This design was run with modified .lib files in place of the original ASAP7 PDK's. Gate delays, capacitances and power were changed (see the excerpt below), so these are not the results of the original ASAP7. The PDK's .lef, .gds and wire RC files are unchanged.

--- config.mk ---
export PLATFORM = asap7
export DESIGN_NAME = seq_dualrail_tx
export DESIGN_NICKNAME = d
export VERILOG_FILES = /design/src/rtl/seq_dualrail_tx.sv
export SDC_FILE = /design/constraint.sdc
export NUM_CORES = 1
export LEC_CHECK = 0
export BUFFER_PORTS_ARGS = -buffer_cell BUFx2_ASAP7_75t_R
export CORE_MARGIN = 2
export CORE_UTILIZATION = 25
export CORNER = WC
export DETAILED_ROUTE_END_ITERATION = 6
export PLACE_DENSITY = 0.48
export SYNTH_ARGS = -nofsm -noshare
export SYNTH_HDL_FRONTEND = slang
export SYNTH_SLANG_ARGS = --single-unit
export WC_NLDM_LIB_FILES = /design/modified/asap7sc7p5t_AO_RVT_SS_nldm_211120.lib /design/modified/asap7sc7p5t_INVBUF_RVT_SS_nldm_220122.lib /design/modified/asap7sc7p5t_OA_RVT_SS_nldm_211120.lib /design/modified/asap7sc7p5t_SIMPLE_RVT_SS_nldm_211120.lib /design/modified/asap7sc7p5t_SEQ_RVT_SS_nldm_220123.lib
--- constraint.sdc ---
# times in ps, capacitances in fF
create_clock -name clk -period 1210 [get_ports clk]
set_input_delay 181.5 -clock clk [delete_from_list [all_inputs] [get_ports clk]]
set_output_delay 181.5 -clock clk [all_outputs]
set_load 2 [all_outputs]
--- src/rtl/seq_dualrail_tx.sv ---
// Dual-rail serial transmitter: one word in over val/rdy, MSB-first symbols out as CODE+SPACE pairs, optional odd parity.
// Latency: first code on the lines the cycle after the handshake; in_rdy only in IDLE or the final SPACE, so words are never queued.
module seq_dualrail_tx #(
  parameter int NBITS  = 8,
  parameter int PARITY = 1
) (
  input  logic             clk,
  input  logic             reset,
  input  logic [NBITS-1:0] in_data,
  input  logic             in_val,
  output logic             in_rdy,
  output logic             out0,
  output logic             out1
);

  localparam int L  = NBITS + ((PARITY != 0) ? 1 : 0);
  localparam int CW = (L > 1) ? $clog2(L) : 1;

  localparam logic [1:0] S_IDLE  = 2'd0;
  localparam logic [1:0] S_CODE  = 2'd1;
  localparam logic [1:0] S_SPACE = 2'd2;

  logic [1:0]    state, state_nxt;
  logic [L-1:0]  sreg, sreg_nxt, load_word;
  logic [CW-1:0] cnt, cnt_nxt;
  logic          last;
  logic          take;

  assign last   = (cnt == '0);
  assign in_rdy = (state == S_IDLE) | ((state == S_SPACE) & last);
  assign take   = in_val & in_rdy;

  // Parity sits below the data so it leaves the shifter right after the data LSB.
  generate
    if (PARITY != 0) begin : g_par
      assign load_word = {in_data, ~^in_data};
    end else begin : g_nopar
      assign load_word = in_data;
    end
  endgenerate

  always_comb begin
    state_nxt = state;
    sreg_nxt  = sreg;
    cnt_nxt   = cnt;
    case (state)
      S_IDLE: begin
        if (take) begin
          state_nxt = S_CODE;
          sreg_nxt  = load_word;
          cnt_nxt   = CW'(L - 1);
        end
      end
      S_CODE: begin
        state_nxt = S_SPACE;
      end
      S_SPACE: begin
        if (!last) begin
          state_nxt = S_CODE;
          sreg_nxt  = sreg << 1;
          cnt_nxt   = cnt - 1'b1;
        end else if (take) begin
          state_nxt = S_CODE;
          sreg_nxt  = load_word;
          cnt_nxt   = CW'(L - 1);
        end else begin
          state_nxt = S_IDLE;
        end
      end
      default: begin
        state_nxt = S_IDLE;
      end
    endcase
  end

  always_ff @(posedge clk or negedge reset) begin
    if (!reset) begin
      state <= S_IDLE;
      sreg  <= '0;
      cnt   <= '0;
    end else begin
      state <= state_nxt;
      sreg  <= sreg_nxt;
      cnt   <= cnt_nxt;
    end
  end

  // Lines are registered from the next-state view so a code appears in the same cycle the FSM sits in CODE.
  always_ff @(posedge clk or negedge reset) begin
    if (!reset) begin
      out0 <= 1'b0;
      out1 <= 1'b0;
    end else begin
      out1 <= (state_nxt == S_CODE) &  sreg_nxt[L-1];
      out0 <= (state_nxt == S_CODE) & ~sreg_nxt[L-1];
    end
  end

endmodule

--- asap7_excerpts/config.mk ---
# Excerpt of asap7/config.mk
# A value set with ?= is a default, which the design's own settings replace.
export DONT_USE_CELLS          = *x1p*_ASAP7* *xp*_ASAP7*
export DONT_USE_CELLS          += SDF* ICG*
export PLACE_DENSITY ?= 0.60
export MIN_ROUTING_LAYER       ?= M2
export MIN_CLK_ROUTING_LAYER   ?= M4
export MAX_ROUTING_LAYER       ?= M7
--- asap7_excerpts/tech.lef ---
# Excerpt of asap7/lef/asap7_tech_1x_201209.lef
LAYER M2
  TYPE ROUTING ;
  DIRECTION HORIZONTAL ;
  WIDTH 0.018 ;
  PITCH 0.045 0.036 ;
END M2
LAYER M3
  TYPE ROUTING ;
  DIRECTION VERTICAL ;
  PITCH 0.036 ;
  WIDTH 0.018 ;
END M3
LAYER M4
  TYPE ROUTING ;
  DIRECTION HORIZONTAL ;
  PITCH 0.048 ;
  WIDTH 0.024 ;
END M4
LAYER M5
  TYPE ROUTING ;
  DIRECTION VERTICAL ;
  PITCH 0.048 ;
  WIDTH 0.024 ;
END M5
LAYER M6
  TYPE ROUTING ;
  DIRECTION HORIZONTAL ;
  PITCH 0.064 ;
  WIDTH 0.032 ;
END M6
LAYER M7
  TYPE ROUTING ;
  DIRECTION VERTICAL ;
  PITCH 0.064 ;
  WIDTH 0.032 ;
  TYPE ROUTING ;
  DIRECTION VERTICAL ;
END M7
# Excerpt of asap7/lef/asap7sc7p5t_28_R_1x_220121a.lef
SITE asap7sc7p5t
  CLASS CORE ;
  SIZE 0.054 BY 0.270 ;
END asap7sc7p5t
--- asap7_excerpts/setRC.tcl ---
# Excerpt of asap7/setRC.tcl
# Resistance in kohm and capacitance in fF, per um of wire. Final timing uses extracted values instead.
set_layer_rc -layer M2 -resistance 4.62311E-02 -capacitance 1.84542E-01
set_layer_rc -layer M3 -resistance 3.63251E-02 -capacitance 1.53955E-01
set_layer_rc -layer M4 -resistance 2.03083E-02 -capacitance 1.89434E-01
set_layer_rc -layer M5 -resistance 1.93005E-02 -capacitance 1.71593E-01
set_layer_rc -layer M6 -resistance 1.18619E-02 -capacitance 1.76146E-01
set_layer_rc -layer M7 -resistance 1.25311E-02 -capacitance 1.47030E-01
set_wire_rc -signal -resistance 3.23151E-02 -capacitance 1.73323E-01
set_wire_rc -clock -resistance 5.13971E-02 -capacitance 1.44549E-01
--- asap7_excerpts/modified/cells.lib ---
/* modified .lib (not the original values) */
/* An excerpt, not the whole library; the values are the modified ones that the flow read. It holds,
   for a selection of cell families, the type with the most instances after synthesis of run 1. It
   also covers part of the worst setup path after synthesis of run 1. Some of that path's arcs have
   their delay table, with only the index points near the path's slews and loads. The other tables
   are samples, cut to their first index points. Units and nominal conditions, the same in each
   file, are given once. Other cells, attributes and tables are omitted. */
/* /design/modified/asap7sc7p5t_AO_RVT_SS_nldm_211120.lib (modified) */
library (asap7sc7p5t_AO_RVT_SS_nldm_211120) {
  delay_model : table_lookup;
  capacitive_load_unit (1,ff);
  leakage_power_unit : "1pW";
  time_unit : "1ps";
  voltage_unit : "1V";
  nom_voltage : 0.63;
  lu_table_template (delay_template_7x7_x1) {
    variable_1 : input_net_transition;
    variable_2 : total_output_net_capacitance;
  }
  power_lut_template (power_template_7x7_x1) {
    variable_1 : input_transition_time;
    variable_2 : total_output_net_capacitance;
  }
  cell (AO22x1_ASAP7_75t_R) {
    area : 0.13122;
    leakage_power () {
      value : 1585.63;
    }
    pin (Y) {
      direction : output;
      function : "(A1 * A2) + (B1 * B2)";
      max_capacitance : 46.08;
      timing () {
        related_pin : "A1";
        timing_sense : positive_unate;
        timing_type : combinational;
        cell_rise (delay_template_7x7_x1) {
          index_1 ("5, 10");
          index_2 ("0.72, 1.44");
          values ( \
            "25.4529, 30.1937", \
            "26.5856, 31.3259" \
          );
        }
      }
      internal_power () {
        related_pin : "B2";
        when : "(!A1 * !A2 * B1)";
        rise_power (power_template_7x7_x1) {
          index_1 ("5, 10");
          index_2 ("0.72, 1.44");
          values ( \
            "0.0571511, 0.0592829", \
            "0.0560716, 0.058073" \
          );
        }
      }
    }
    pin (A1) {
      direction : input;
      capacitance : 0.350889;
    }
    pin (A2) {
      direction : input;
      capacitance : 0.384486;
    }
    pin (B1) {
      direction : input;
      capacitance : 0.373508;
    }
    pin (B2) {
      direction : input;
      capacitance : 0.399335;
    }
  }
}
/* /design/modified/asap7sc7p5t_INVBUF_RVT_SS_nldm_220122.lib (modified) */
library (asap7sc7p5t_INVBUF_RVT_SS_nldm_211120) {
  lu_table_template (delay_template_7x7_x1) {
    variable_1 : input_net_transition;
    variable_2 : total_output_net_capacitance;
  }
  power_lut_template (power_template_7x7_x1) {
    variable_1 : input_transition_time;
    variable_2 : total_output_net_capacitance;
  }
  cell (BUFx2_ASAP7_75t_R) {
    area : 0.0729;
    leakage_power () {
      value : 1301.27;
    }
    pin (Y) {
      direction : output;
      function : "A";
      max_capacitance : 92.16;
    }
    pin (A) {
      direction : input;
      capacitance : 0.582475;
    }
  }
  cell (BUFx6f_ASAP7_75t_R) {
    area : 0.1458;
    pin (Y) {
      direction : output;
      function : "A";
      max_capacitance : 184.32;
      timing () {
        related_pin : "A";
        timing_sense : positive_unate;
        timing_type : combinational;
        cell_fall (delay_template_7x7_x1) {
          index_1 ("20, 40, 80, 160");
          index_2 ("2.88, 5.76");
          values ( \
            "42.6361, 47.6449", \
            "52.8194, 57.8624", \
            "67.8146, 73.2368", \
            "87.5959, 93.5866" \
          );
        }
      }
    }
    pin (A) {
      direction : input;
      capacitance : 1.28713;
    }
  }
  cell (INVx1_ASAP7_75t_R) {
    area : 0.04374;
    leakage_power () {
      value : 537.44;
    }
    pin (Y) {
      direction : output;
      function : "!A";
      max_capacitance : 46.08;
      timing () {
        related_pin : "A";
        timing_sense : negative_unate;
        timing_type : combinational;
        cell_rise (delay_template_7x7_x1) {
          index_1 ("5, 10");
          index_2 ("0.72, 1.44");
          values ( \
            "13.1156, 19.3028", \
            "15.4513, 21.6811" \
          );
        }
      }
      internal_power () {
        related_pin : "A";
        rise_power (power_template_7x7_x1) {
          index_1 ("5, 10, 20");
          index_2 ("0.72, 1.44");
          values ( \
            "0.0834142, 0.0847019", \
            "0.0810297, 0.0828652", \
            "0.0782975, 0.0795665" \
          );
        }
      }
    }
    pin (A) {
      direction : input;
      capacitance : 0.659793;
    }
  }
}
/* /design/modified/asap7sc7p5t_OA_RVT_SS_nldm_211120.lib (modified) */
library (asap7sc7p5t_OA_RVT_SS_nldm_211120) {
  lu_table_template (delay_template_7x7_x1) {
    variable_1 : input_net_transition;
    variable_2 : total_output_net_capacitance;
  }
  cell (OA21x2_ASAP7_75t_R) {
    area : 0.10206;
    leakage_power () {
      value : 1422.54;
    }
    pin (Y) {
      direction : output;
      function : "(A1 * B) + (A2 * B)";
      max_capacitance : 92.16;
      timing () {
        related_pin : "A1";
        timing_sense : positive_unate;
        timing_type : combinational;
        cell_rise (delay_template_7x7_x1) {
          index_1 ("5, 10");
          index_2 ("1.44, 2.88");
          values ( \
            "25.0638, 29.8796", \
            "26.3346, 31.157" \
          );
        }
      }
    }
    pin (A1) {
      direction : input;
      capacitance : 0.389884;
    }
    pin (A2) {
      direction : input;
      capacitance : 0.412622;
    }
    pin (B) {
      direction : input;
      capacitance : 0.404022;
    }
  }
}
/* /design/modified/asap7sc7p5t_SIMPLE_RVT_SS_nldm_211120.lib (modified) */
library (asap7sc7p5t_SIMPLE_RVT_SS_nldm_211120) {
  lu_table_template (delay_template_7x7_x1) {
    variable_1 : input_net_transition;
    variable_2 : total_output_net_capacitance;
  }
  cell (AND3x1_ASAP7_75t_R) {
    area : 0.08748;
    leakage_power () {
      value : 1191.16;
    }
    pin (Y) {
      direction : output;
      function : "(A * B * C)";
      max_capacitance : 46.08;
    }
    pin (A) {
      direction : input;
      capacitance : 0.488315;
    }
    pin (B) {
      direction : input;
      capacitance : 0.454908;
    }
    pin (C) {
      direction : input;
      capacitance : 0.454205;
    }
  }
  cell (AND4x2_ASAP7_75t_R) {
    area : 0.11664;
    pin (Y) {
      direction : output;
      function : "(A * B * C * D)";
      max_capacitance : 92.16;
      timing () {
        related_pin : "B";
        timing_sense : positive_unate;
        timing_type : combinational;
        cell_rise (delay_template_7x7_x1) {
          index_1 ("40, 80, 160");
          index_2 ("1.44, 2.88");
          values ( \
            "91.9661, 103.887", \
            "106.742, 118.554", \
            "130.098, 142.213" \
          );
        }
      }
    }
    pin (A) {
      direction : input;
      capacitance : 0.491207;
    }
    pin (B) {
      direction : input;
      capacitance : 0.454029;
    }
    pin (C) {
      direction : input;
      capacitance : 0.450799;
    }
    pin (D) {
      direction : input;
      capacitance : 0.466528;
    }
  }
  cell (NAND3x1_ASAP7_75t_R) {
    area : 0.16038;
    leakage_power () {
      value : 632.084;
    }
    pin (Y) {
      direction : output;
      function : "(!A) + (!B) + (!C)";
      max_capacitance : 46.08;
      timing () {
        related_pin : "A";
        timing_sense : negative_unate;
        timing_type : combinational;
        cell_rise (delay_template_7x7_x1) {
          index_1 ("5, 10, 20");
          index_2 ("0.72, 1.44, 2.88");
          values ( \
            "16.2562, 22.051, 32.7795", \
            "17.9273, 23.6233, 34.6857", \
            "21.8597, 27.4373, 38.414" \
          );
        }
      }
    }
    pin (A) {
      direction : input;
      capacitance : 1.32583;
    }
    pin (B) {
      direction : input;
      capacitance : 1.28822;
    }
    pin (C) {
      direction : input;
      capacitance : 1.23121;
    }
  }
  cell (NOR2x1_ASAP7_75t_R) {
    area : 0.08748;
    pin (Y) {
      direction : output;
      function : "(!A * !B)";
      max_capacitance : 46.08;
      timing () {
        related_pin : "B";
        timing_sense : negative_unate;
        timing_type : combinational;
        cell_rise (delay_template_7x7_x1) {
          index_1 ("20, 40, 80");
          index_2 ("1.44, 2.88, 5.76");
          values ( \
            "28.0462, 40.4199, 64.6712", \
            "35.4577, 48.7876, 73.0171", \
            "44.6062, 62.6498, 90.1874" \
          );
        }
      }
    }
    pin (A) {
      direction : input;
      capacitance : 0.723958;
    }
    pin (B) {
      direction : input;
      capacitance : 0.735854;
    }
  }
  cell (NOR2x2_ASAP7_75t_R) {
    area : 0.1458;
    leakage_power () {
      value : 2272.25;
    }
    pin (Y) {
      direction : output;
      function : "(!A * !B)";
      max_capacitance : 92.16;
    }
    pin (A) {
      direction : input;
      capacitance : 1.3938;
    }
    pin (B) {
      direction : input;
      capacitance : 1.48396;
    }
  }
  cell (TIEHIx1_ASAP7_75t_R) {
    area : 0.04374;
    leakage_power () {
      value : 0.677112;
    }
    pin (H) {
      direction : output;
      function : "1";
    }
  }
  cell (XNOR2x1_ASAP7_75t_R) {
    area : 0.17496;
    leakage_power () {
      value : 2725.38;
    }
    pin (Y) {
      direction : output;
      function : "(A * B) + (!A * !B)";
      max_capacitance : 46.08;
      timing () {
        related_pin : "A";
        timing_sense : positive_unate;
        timing_type : combinational;
        when : "B";
        cell_rise (delay_template_7x7_x1) {
          index_1 ("5, 10, 20");
          index_2 ("0.72, 1.44, 2.88");
          values ( \
            "38.1128, 42.7051, 50.2322", \
            "40.0502, 44.5359, 52.3386", \
            "44.6861, 49.0064, 56.6262" \
          );
        }
      }
    }
    pin (A) {
      direction : input;
      capacitance : 1.60206;
    }
    pin (B) {
      direction : input;
      capacitance : 1.61221;
    }
  }
}
/* /design/modified/asap7sc7p5t_SEQ_RVT_SS_nldm_220123.lib (modified) */
library (asap7sc7p5t_SEQ_RVT_SS_nldm_220123) {
  lu_table_template (delay_template_7x7) {
    variable_1 : input_net_transition;
    variable_2 : total_output_net_capacitance;
  }
  power_lut_template (passive_power_template_7x1) {
    variable_1 : input_transition_time;
  }
  cell (DFFASRHQNx1_ASAP7_75t_R) {
    area : 0.37908;
    leakage_power () {
      value : 4404.83;
    }
    pin (QN) {
      direction : output;
      function : "IQN";
      max_capacitance : 46.08;
      timing () {
        related_pin : "CLK";
        timing_sense : non_unate;
        timing_type : rising_edge;
        cell_rise (delay_template_7x7) {
          index_1 ("5, 10, 20");
          index_2 ("1.44, 2.88, 5.76");
          values ( \
            "125.313, 145.537, 179.008", \
            "128.098, 148.316, 181.786", \
            "133.687, 153.907, 187.379" \
          );
        }
      }
    }
    pin (CLK) {
      direction : input;
      capacitance : 0.351525;
      internal_power () {
        when : "(!D * !RESETN * !SETN * !QN)";
        rise_power (passive_power_template_7x1) {
          index_1 ("5, 10, 20");
          values ( \
            "0.133729, 0.132738, 0.13117" \
          );
        }
      }
    }
    pin (D) {
      direction : input;
      capacitance : 0.427527;
    }
    pin (RESETN) {
      direction : input;
      capacitance : 0.57026;
    }
    pin (SETN) {
      direction : input;
      capacitance : 0.831392;
    }
    ff (IQN,IQNN) {
      clear : "!SETN";
      clocked_on : "CLK";
      next_state : "!D";
      preset : "!RESETN";
    }
  }
}
The following results are with the modified .lib, not the original.
# The excerpt's cells in the synthesized netlist of run 1
synth_cells_by_type:
  columns: ["cell_type", "count", "total_area_um2"]
  rows:
  - ["INVx1", 18, 0.787]
  - ["DFFASRHQNx1", 16, 6.065]
  - ["AO22x1", 10, 1.312]
  - ["XNOR2x1", 4, 0.700]
  - ["OA21x2", 4, 0.408]
  - ["AND3x1", 3, 0.262]
  - ["BUFx2", 3, 0.219]
  - ["NAND3x1", 1, 0.160]
  - ["BUFx6f", 1, 0.146]
  - ["NOR2x2", 1, 0.146]
  - ["AND4x2", 1, 0.117]
  - ["NOR2x1", 1, 0.087]
  - ["TIEHIx1", 1, 0.044]
  - ["types not in the excerpt (9)", 23, 2.799]
  - ["all cells", 87, 13.253]

# Worst setup path after synthesis of run 1, arc by arc
# Ideal clock, no wire load.
synth_launch:
  path_type: "register to output"
  launch_clk_at_ps: 0.0
synth_path_arcs:
  columns: ["cell_type", "pins", "edges", "input_transition_ps", "load_fF", "cell_delay_ps"]
  rows:
  - ["DFFASRHQNx1", "CLK to QN", "rise to rise", 0.0, 3.09, 145.2]
  - ["AND4x2", "B to Y", "rise to rise", 97.6, 1.90, 115.6]
  - ["NOR2x2", "B to Y", "rise to fall", 49.3, 2.72, 36.3]
  - ["BUFx6f", "A to Y", "fall to fall", 57.6, 4.27, 61.9]
  - ["NOR2x1", "B to Y", "fall to rise", 24.1, 2.00, 34.5]
synth_path_end:
  t_arrival_ps: 393.6
  required_ps: 1028.5
  path_slack_ps: 634.9

The following results are with the modified .lib, not the original.
==> results.tsv, run 1 <==
stage	metric	value	unit
final_layout	multi_input_area	5.82	µm²
timing	hold_viol_final	0	
clock_tree	clk_latency	97	ps
final_layout	n_antenna_cell	0	
clock_tree	cts-root-buf	BUFx2	
timing	fmax	1.37	GHz
routing	drt_wl_total	238	µm
final_layout	nNetsFinal	126	
global_routing	grt_pass1_vias	817	
power	switching_power	19.8	µW
final_layout	area_delta_synth_final	21.7	%
timing	rsz0062_at_grt	false	
synthesis	async_flop_share	1.00	
floorplanning	initial_core_util	0.263	
floorplanning	die-area	127	µm²
routing	first_pass_iters	2	
floorplanning	rows	26	
routing	routed_via_density	4.96	
setup_path	crit_chain	AND4x2, NOR2x2, NOR2x1, BUFx2	
setup_path	critPathMaxFanout	13	
clock_tree	cts_tree	done	
synthesis	ys_warn_count	1	
routing	drc	0	
synthesis	syn_inst	87	
synthesis	synth_area	13.3	µm²
clock_tree	h-tree-depth	1	
floorplanning	die_y	11.3	µm
setup_path	critPathKind	reg2out	
routing	drt_iter0_markers	14	
power	power.density	2740	nW/µm²
setup_path	cp.arrival	550	ps
power	power	44.2	µW
final_layout	regArea	6.07	µm²
global_routing	grt_remaining_overflow	0	
clock_tree	cts_setup_buffers	0	
flow_run	maxCapViolations	0	
clock_tree	cts_buffers	3	
clock_tree	cts_sinks	16	
synthesis	yosysSeqAreaShare	0.458	
power	ir_drop	444	µV
power	p_seq_frac	0.347	
final_layout	mostFrequentLayoutCells	INVx1, BUFx2, DFFASRHQNx1, TIEHIx1, AO22x1	
synthesis	avgSynthCellArea	0.152	µm²
power	clock_power_share	0.104	
final_layout	fillers	271	
floorplanning	die_w	11.3	µm
setup_path	crit_required	1029	ps
routing	antenna_left	0	
setup_path	critPathLaunchType	flip-flop	
timing	worst_pin_slew	148	ps
clock_tree	clockBufferDepth	2	
power	combPwrFrac	0.549	
placement	io_buffers	13	
global_routing	grtUsageTotal	0.0244	
timing	final-setup-viol-count	0	
power	power_switching_share	0.449	
global_routing	grt_pass1_wl	391	µm
placement	hpwlAfterDp	179	µm
timing	slew_headroom	0.536	
synthesis	yosys.cell_types.count	22	
clock_tree	cts-resized-gates	0	
floorplanning	ios	14	
hold_path	hold_class	in2async	
final_layout	drive_gt1_frac	0.327	
clock_tree	ctsHoldBuffers	0	
global_routing	grt_max_degree	18	
power	p_leak	112	nW
clock_tree	path_clk_slew	58	ps
synthesis	ys.flop_type	DFFASRHQNx1	
routing	vias	818	
timing	period_share	0.604	
final_layout	final_common_cell	INVx1	
run_status	outcome	finished, final reports clean	
timing	fin_setup_tns	0	ps
timing	skew	7.59	ps
placement	gp_routability_congestion	0.484	
timing	drv_slew	0	
routing	detail_route.wl_per_cell	1.44	µm
setup_path	cpPeakStageDelay	180	ps
setup_path	crit_slowest_cell	DFFASRHQNx1	
setup_path	cp-end-kind	primary output	
synthesis	synth_seq_cells	16	
timing	fin_crit	731	ps
power	internal_power	24.2	µW
floorplanning	coreArea	50.4	µm²
## power groups by stage
stage | sequential (mW) | clock, mW | combinational [mW]
4_1_cts | 0.0153 | 0.00478 | 0.0247
3_3_place_gp | 0.0155 | 0 | 0.0243
5_1_grt | 0.0156 | 0.00516 | 0.0263
3_5_place_dp | 0.0156 | 0 | 0.0245
2_1_floorplan | 0.0151 | 0 | 0.0222
6_report | 0.0153 | 0.00460 | 0.0243
## state kept, by name, indices dropped and copies added, names as in the netlist
| register | flops |
|---|---|
| sreg | 8 |
| cnt | 4 |
| state | 2 |
| out0 | 1 |
| out1 | 1 |
## cells by family (layout without fill, tap and decap cells)
kind of cell,after synthesis,in the layout,synth area share
AOI/OAI and AO/OA,29,29,0.267
xor gates and xnor gates,7,7,0.0891
buffers and inverters,24,35,0.100
DFF,16,16,0.458
other,1,16,0.00330
and+or+nand+nor,10,10,0.0825
## path summary, 6_finish.rpt
check,from,slack [ps],cells after the start,to
max,cnt[0],479,4,in_rdy
min,reset,72,1,sreg[0]
max reg2reg,cnt[0],715,4,sreg[7]
min reg2reg,cnt[2],122,1,cnt[2]
max in group asynchronous,reset,1089,1,cnt[3]
min in group clk,in_val,114,3,cnt[2]
## synthesized netlist by cell type, drive strengths merged (2+ instances only)
cell type  count  area (µm²)
INV           18       0.787
AO22          17        2.33
DFFASRHQN     16        6.07
XNOR2          7        1.18
BUF            6       0.539
AO21           5       0.452
OA21           4       0.408
AND2           3       0.321
AND3           3       0.262
NOR2           2       0.233
OAI21          2       0.233
## layout make-up
cell class	instances	share of cell area
repair buffers	14	0.0633
clock buffers	3	0.0136
multi-input cells	46	0.361
tie cells	16	0.0434
flip-flops and latches	16	0.376
inverters	18	0.0488
well taps	52	0.0940
## through the flow
stage	hold slack (ps)	cell area, µm²	setup WS (ps)	instances	utilization
2_1_floorplan	117	13.9	635	102	-
3_3_place_gp	123	15.9	613	162	0.316
3_5_place_dp	125	15.9	604	162	0.316
4_1_cts	72.7	16.1	473	165	0.320
5_1_grt	70.3	16.1	449	165	0.320
6_report	72.1	16.1	479	165	0.320
## metal layers
layer	up-vias	wire, µm	global-route usage
M1	319	-	-
M2	452	87	0.0501
M3	37	118	0.0469
M4	10	15	0.00577
M5	0	16	0.0168
M6	0	0	0
M7	-	0	0
## critical path: cells and delay by family, from the launching register on
family,cells,cell delay [ps]
simple gates,3,211
flops,1,180
buf+inv,1,61
(Power assumes the default switching activity.)
==> run 2, diff against run 1 <==
--- a/config.mk
+++ b/config.mk
@@ -5,6 +5,7 @@
 export SDC_FILE = /design/constraint.sdc
 export NUM_CORES = 1
 export LEC_CHECK = 0
+export ABC_AREA = 1
 export BUFFER_PORTS_ARGS = -buffer_cell BUFx2_ASAP7_75t_R
 export CORE_MARGIN = 2
 export CORE_UTILIZATION = 25
==> constraint.sdc (replaced) <==
# times in ps, capacitances in fF
create_clock -name clk -period 680 [get_ports clk]
set_input_delay 102 -clock clk [delete_from_list [all_inputs] [get_ports clk]]
set_output_delay 102 -clock clk [all_outputs]
set_load 2 [all_outputs]
The following results are with the modified .lib, not the original.
==> run 2 against run 1 <==
Design area rose by 33%. Hold slack got worse by 40 ps. Die area rose by 22%. Clock skew fell by 0.21 ps. Critical path depth did not move. Global-route usage rose by 0.48 points. Register-to-register slack got worse by 650 ps. Count of clock-buffer cells in the layout rose by 1. Utilization fell by 0.31 points. Worst setup slack got worse by 450 ps. Final cell count rose by 42%. Largest cell class is now multi-input combinational cells.
==> results.tsv, run 2 <==
stage	metric	value	unit
placement	gp_routability_congestion	0.551	
power	clock_power_share	0.074	
setup_path	crit_slowest_cell	DFFASRHQNx1	
global_routing	grt_use_m4	0.0136	
clock_tree	h-tree-depth	1	
timing	drv_slew	0	
synthesis	synthTopCellsByCount	INVx1, DFFASRHQNx1, NAND2x1	
final_layout	regArea	6.44	µm²
setup_path	critPathBufInv	3	
synthesis	synthAdderAreaFrac	0	
floorplanning	die-area	155	µm²
synthesis	ys.flop_type	DFFASRHQNx1	
routing	drt_wl_total	350	µm
floorplanning	coreArea	67.8	µm²
synthesis	ys_warn_count	1	
synthesis	synth-compound-area-share	0.323	
hold_path	hold_start	in_data[3]	
setup_path	crit_family	flip-flops	
timing	setup_ws	31.0	ps
global_routing	grt_use_m3	0.0565	
placement	dpl_cell_area	20.6	µm²
routing	detail_route.wl_per_cell	1.50	µm
setup_path	cp-end-kind	primary output	
synthesis	synth_xor_xnor_area_share	0.0269	
final_layout	multi_input_area	9.21	µm²
synthesis	yosysSeqAreaShare	0.361	
clock_tree	cts_buffers	3	
final_layout	largest_reg_flops	9	
flow_run	maxCapViolations	0	
global_routing	grt_pass1_vias	1206	
clock_tree	cts_sinks	17	
timing	skew	7.39	ps
timing	rsz0062_at_grt	false	
clock_tree	cts-resized-gates	0	
global_routing	grtUsageTotal	0.0292	
floorplanning	rows	30	
final_layout	top_register	sreg	
timing	final-setup-viol-count	0	
synthesis	synth_area	17.9	µm²
power	ir_drop	899	µV
setup_path	cpPeakStageDelay	207	ps
power	switching_power	63.1	µW
hold_path	hold_depth	3	
timing	hold_viol_final	0	
final_layout	final_common_cell	BUFx2	
timing	fin_crit	649	ps
final_layout	fin_area	21.5	µm²
routing	first_pass_iters	4	
global_routing	grt_max_degree	18	
synthesis	synth_seq_cells	17	
final_layout	mostFrequentLayoutCells	BUFx2, INVx1, DFFASRHQNx1, TIEHIx1, NAND2x1	
setup_path	r2r_start	cnt[1]	
power	combPwrFrac	0.651	
timing	slew_headroom	0.486	
routing	vias	1229	
setup_path	cp.arrival	547	ps
setup_path	crit_required	578	ps
synthesis	synth_most_common_cell	INVx1	
clock_tree	path_clk_slew	59	ps
synthesis	syn_inst	136	
clock_tree	clockBufferDepth	2	
power	power.density	5720	nW/µm²
timing	fmax	1.54	GHz
final_layout	fillers	364	
routing	drt_iter0_markers	38	
global_routing	top_usage_layer	M2	
global_routing	grt_remaining_overflow	0	
clock_tree	cts-root-buf	BUFx2	
routing	antenna_left	0	
synthesis	yosysTopAreaCell	DFFASRHQNx1	
power	power	123	µW
global_routing	grt_pass1_wl	584	µm
power	p_seq_frac	0.275	
setup_path	reg2reg_depth	9	
setup_path	cpMostUsedCell	BUFx2	
setup_path	critPathLaunchType	flip-flop	
setup_path	critPathKind	reg2out	
final_layout	n_antenna_cell	0	
synthesis	synth_top_area_share	0.361	
floorplanning	die_y	12.5	µm
placement	hpwlAfterDp	291	µm
synthesis	async_flop_share	1.00	
final_layout	drive_gt1_frac	0.316	
floorplanning	initial_core_util	0.264	
final_layout	nNetsFinal	186	
final_layout	reg_top3	sreg (9), cnt (4), state (2)	
timing	period_share	0.954	
floorplanning	ios	14	
timing	fin_setup_tns	0	ps
setup_path	crit_chain	BUFx2, NAND2x2, INVx4, BUFx2	
placement	io_buffers	13	
setup_path	critPathLaunch	state[0]	
clock_tree	clk_latency	97	ps
run_status	outcome	finished, final reports clean	
hold_path	hold_class	in2reg	
setup_path	crit_cells	4	
timing	worst_pin_slew	165	ps
setup_path	critPathMaxFanout	6	
synthesis	synth_area_leaders	DFFASRHQNx1, NAND2x1, OAI21x1, AO21x1, INVx1	
power	p_leak	150	nW
floorplanning	die_w	12.5	µm
routing	drc	0	
power	internal_power	59.5	µW
power	power_switching_share	0.514	
synthesis	synthSimpleGateAreaFrac	0.166	
synthesis	avgSynthCellArea	0.131	µm²
final_layout	area_delta_synth_final	20.1	%
global_routing	grtUsagem2	0.0655	
synthesis	synth_comb_area_leader	compound AO/OA/AOI/OAI gates	
routing	routed_via_density	5.25	
placement	pre_cts_ws	113	ps
clock_tree	cts_tree	done	
synthesis	yosys.cell_types.count	28	
-- run 2: final timing paths --
check / endpoint / slack [ps]
hold / removal: sreg[4] / 32
setup / recovery: in_rdy / 31
setup reg to reg: sreg[0] / 69
hold reg to reg: sreg[0] / 123
max in group asynchronous: state[0] / 597
min in group asynchronous: cnt[2] / 32
-- run 2: cell families after synthesis --
group | after synthesis
buffers and inverters | 32
and+or+nand+nor | 31
other | 1
xor gates and xnor gates | 3
DFF | 17
AOI/OAI and AO/OA | 52
-- run 2: tightest hold or removal path, delay by kind of cell --
family                 cells  cell delay [ps]
and+or+nand+nor            1               26
AOI/OAI and AO/OA          1               12
buffers and inverters      1               41
-- run 2: power by group through the flow --
stage | logic (mW) | registers (mW) | clock network (mW)
6_report | 0.0800 | 0.0337 | 0.00907
3_3_place_gp | 0.0753 | 0.0349 | 0
2_1_floorplan | 0.0713 | 0.0325 | 0
5_1_grt | 0.0854 | 0.0349 | 0.0107
3_5_place_dp | 0.0765 | 0.0348 | 0
4_1_cts | 0.0773 | 0.0341 | 0.00995
-- run 2: cell type report --
class | instances | area share
Sequential cell | 17 | 0.300
Tie cell | 17 | 0.0346
Inverter | 27 | 0.0631
Tap cell | 60 | 0.0815
Clock buffer | 4 | 0.0136
Timing Repair Buffer | 23 | 0.0781
Multi-Input combinational cell | 86 | 0.429
-- run 2: timing repair --
action                                  in CTS  in global routing
setup buffers                                1                  6
hold buffers                                 1                  0
cloned                                       0                  0
endpoints found under the hold margin       17                  0
pin swaps                                    0                  2
endpoints found under the setup margin       1                  1
-- run 2: routing by layer --
metal	vias up	wire length, µm
M7	-	0
M5	0	5
M3	37	168
M2	681	151
M1	503	-
M4	8	25
M6	0	0
-- run 2: metrics by stage --
stage               instances  hold slack [ps]   util
finish                    234             31.8  0.317
floorplan                 152             59.6      -
global placement          222              122  0.304
detailed placement        222              126  0.304
global route              234             21.8  0.317
CTS                       228             26.5  0.310
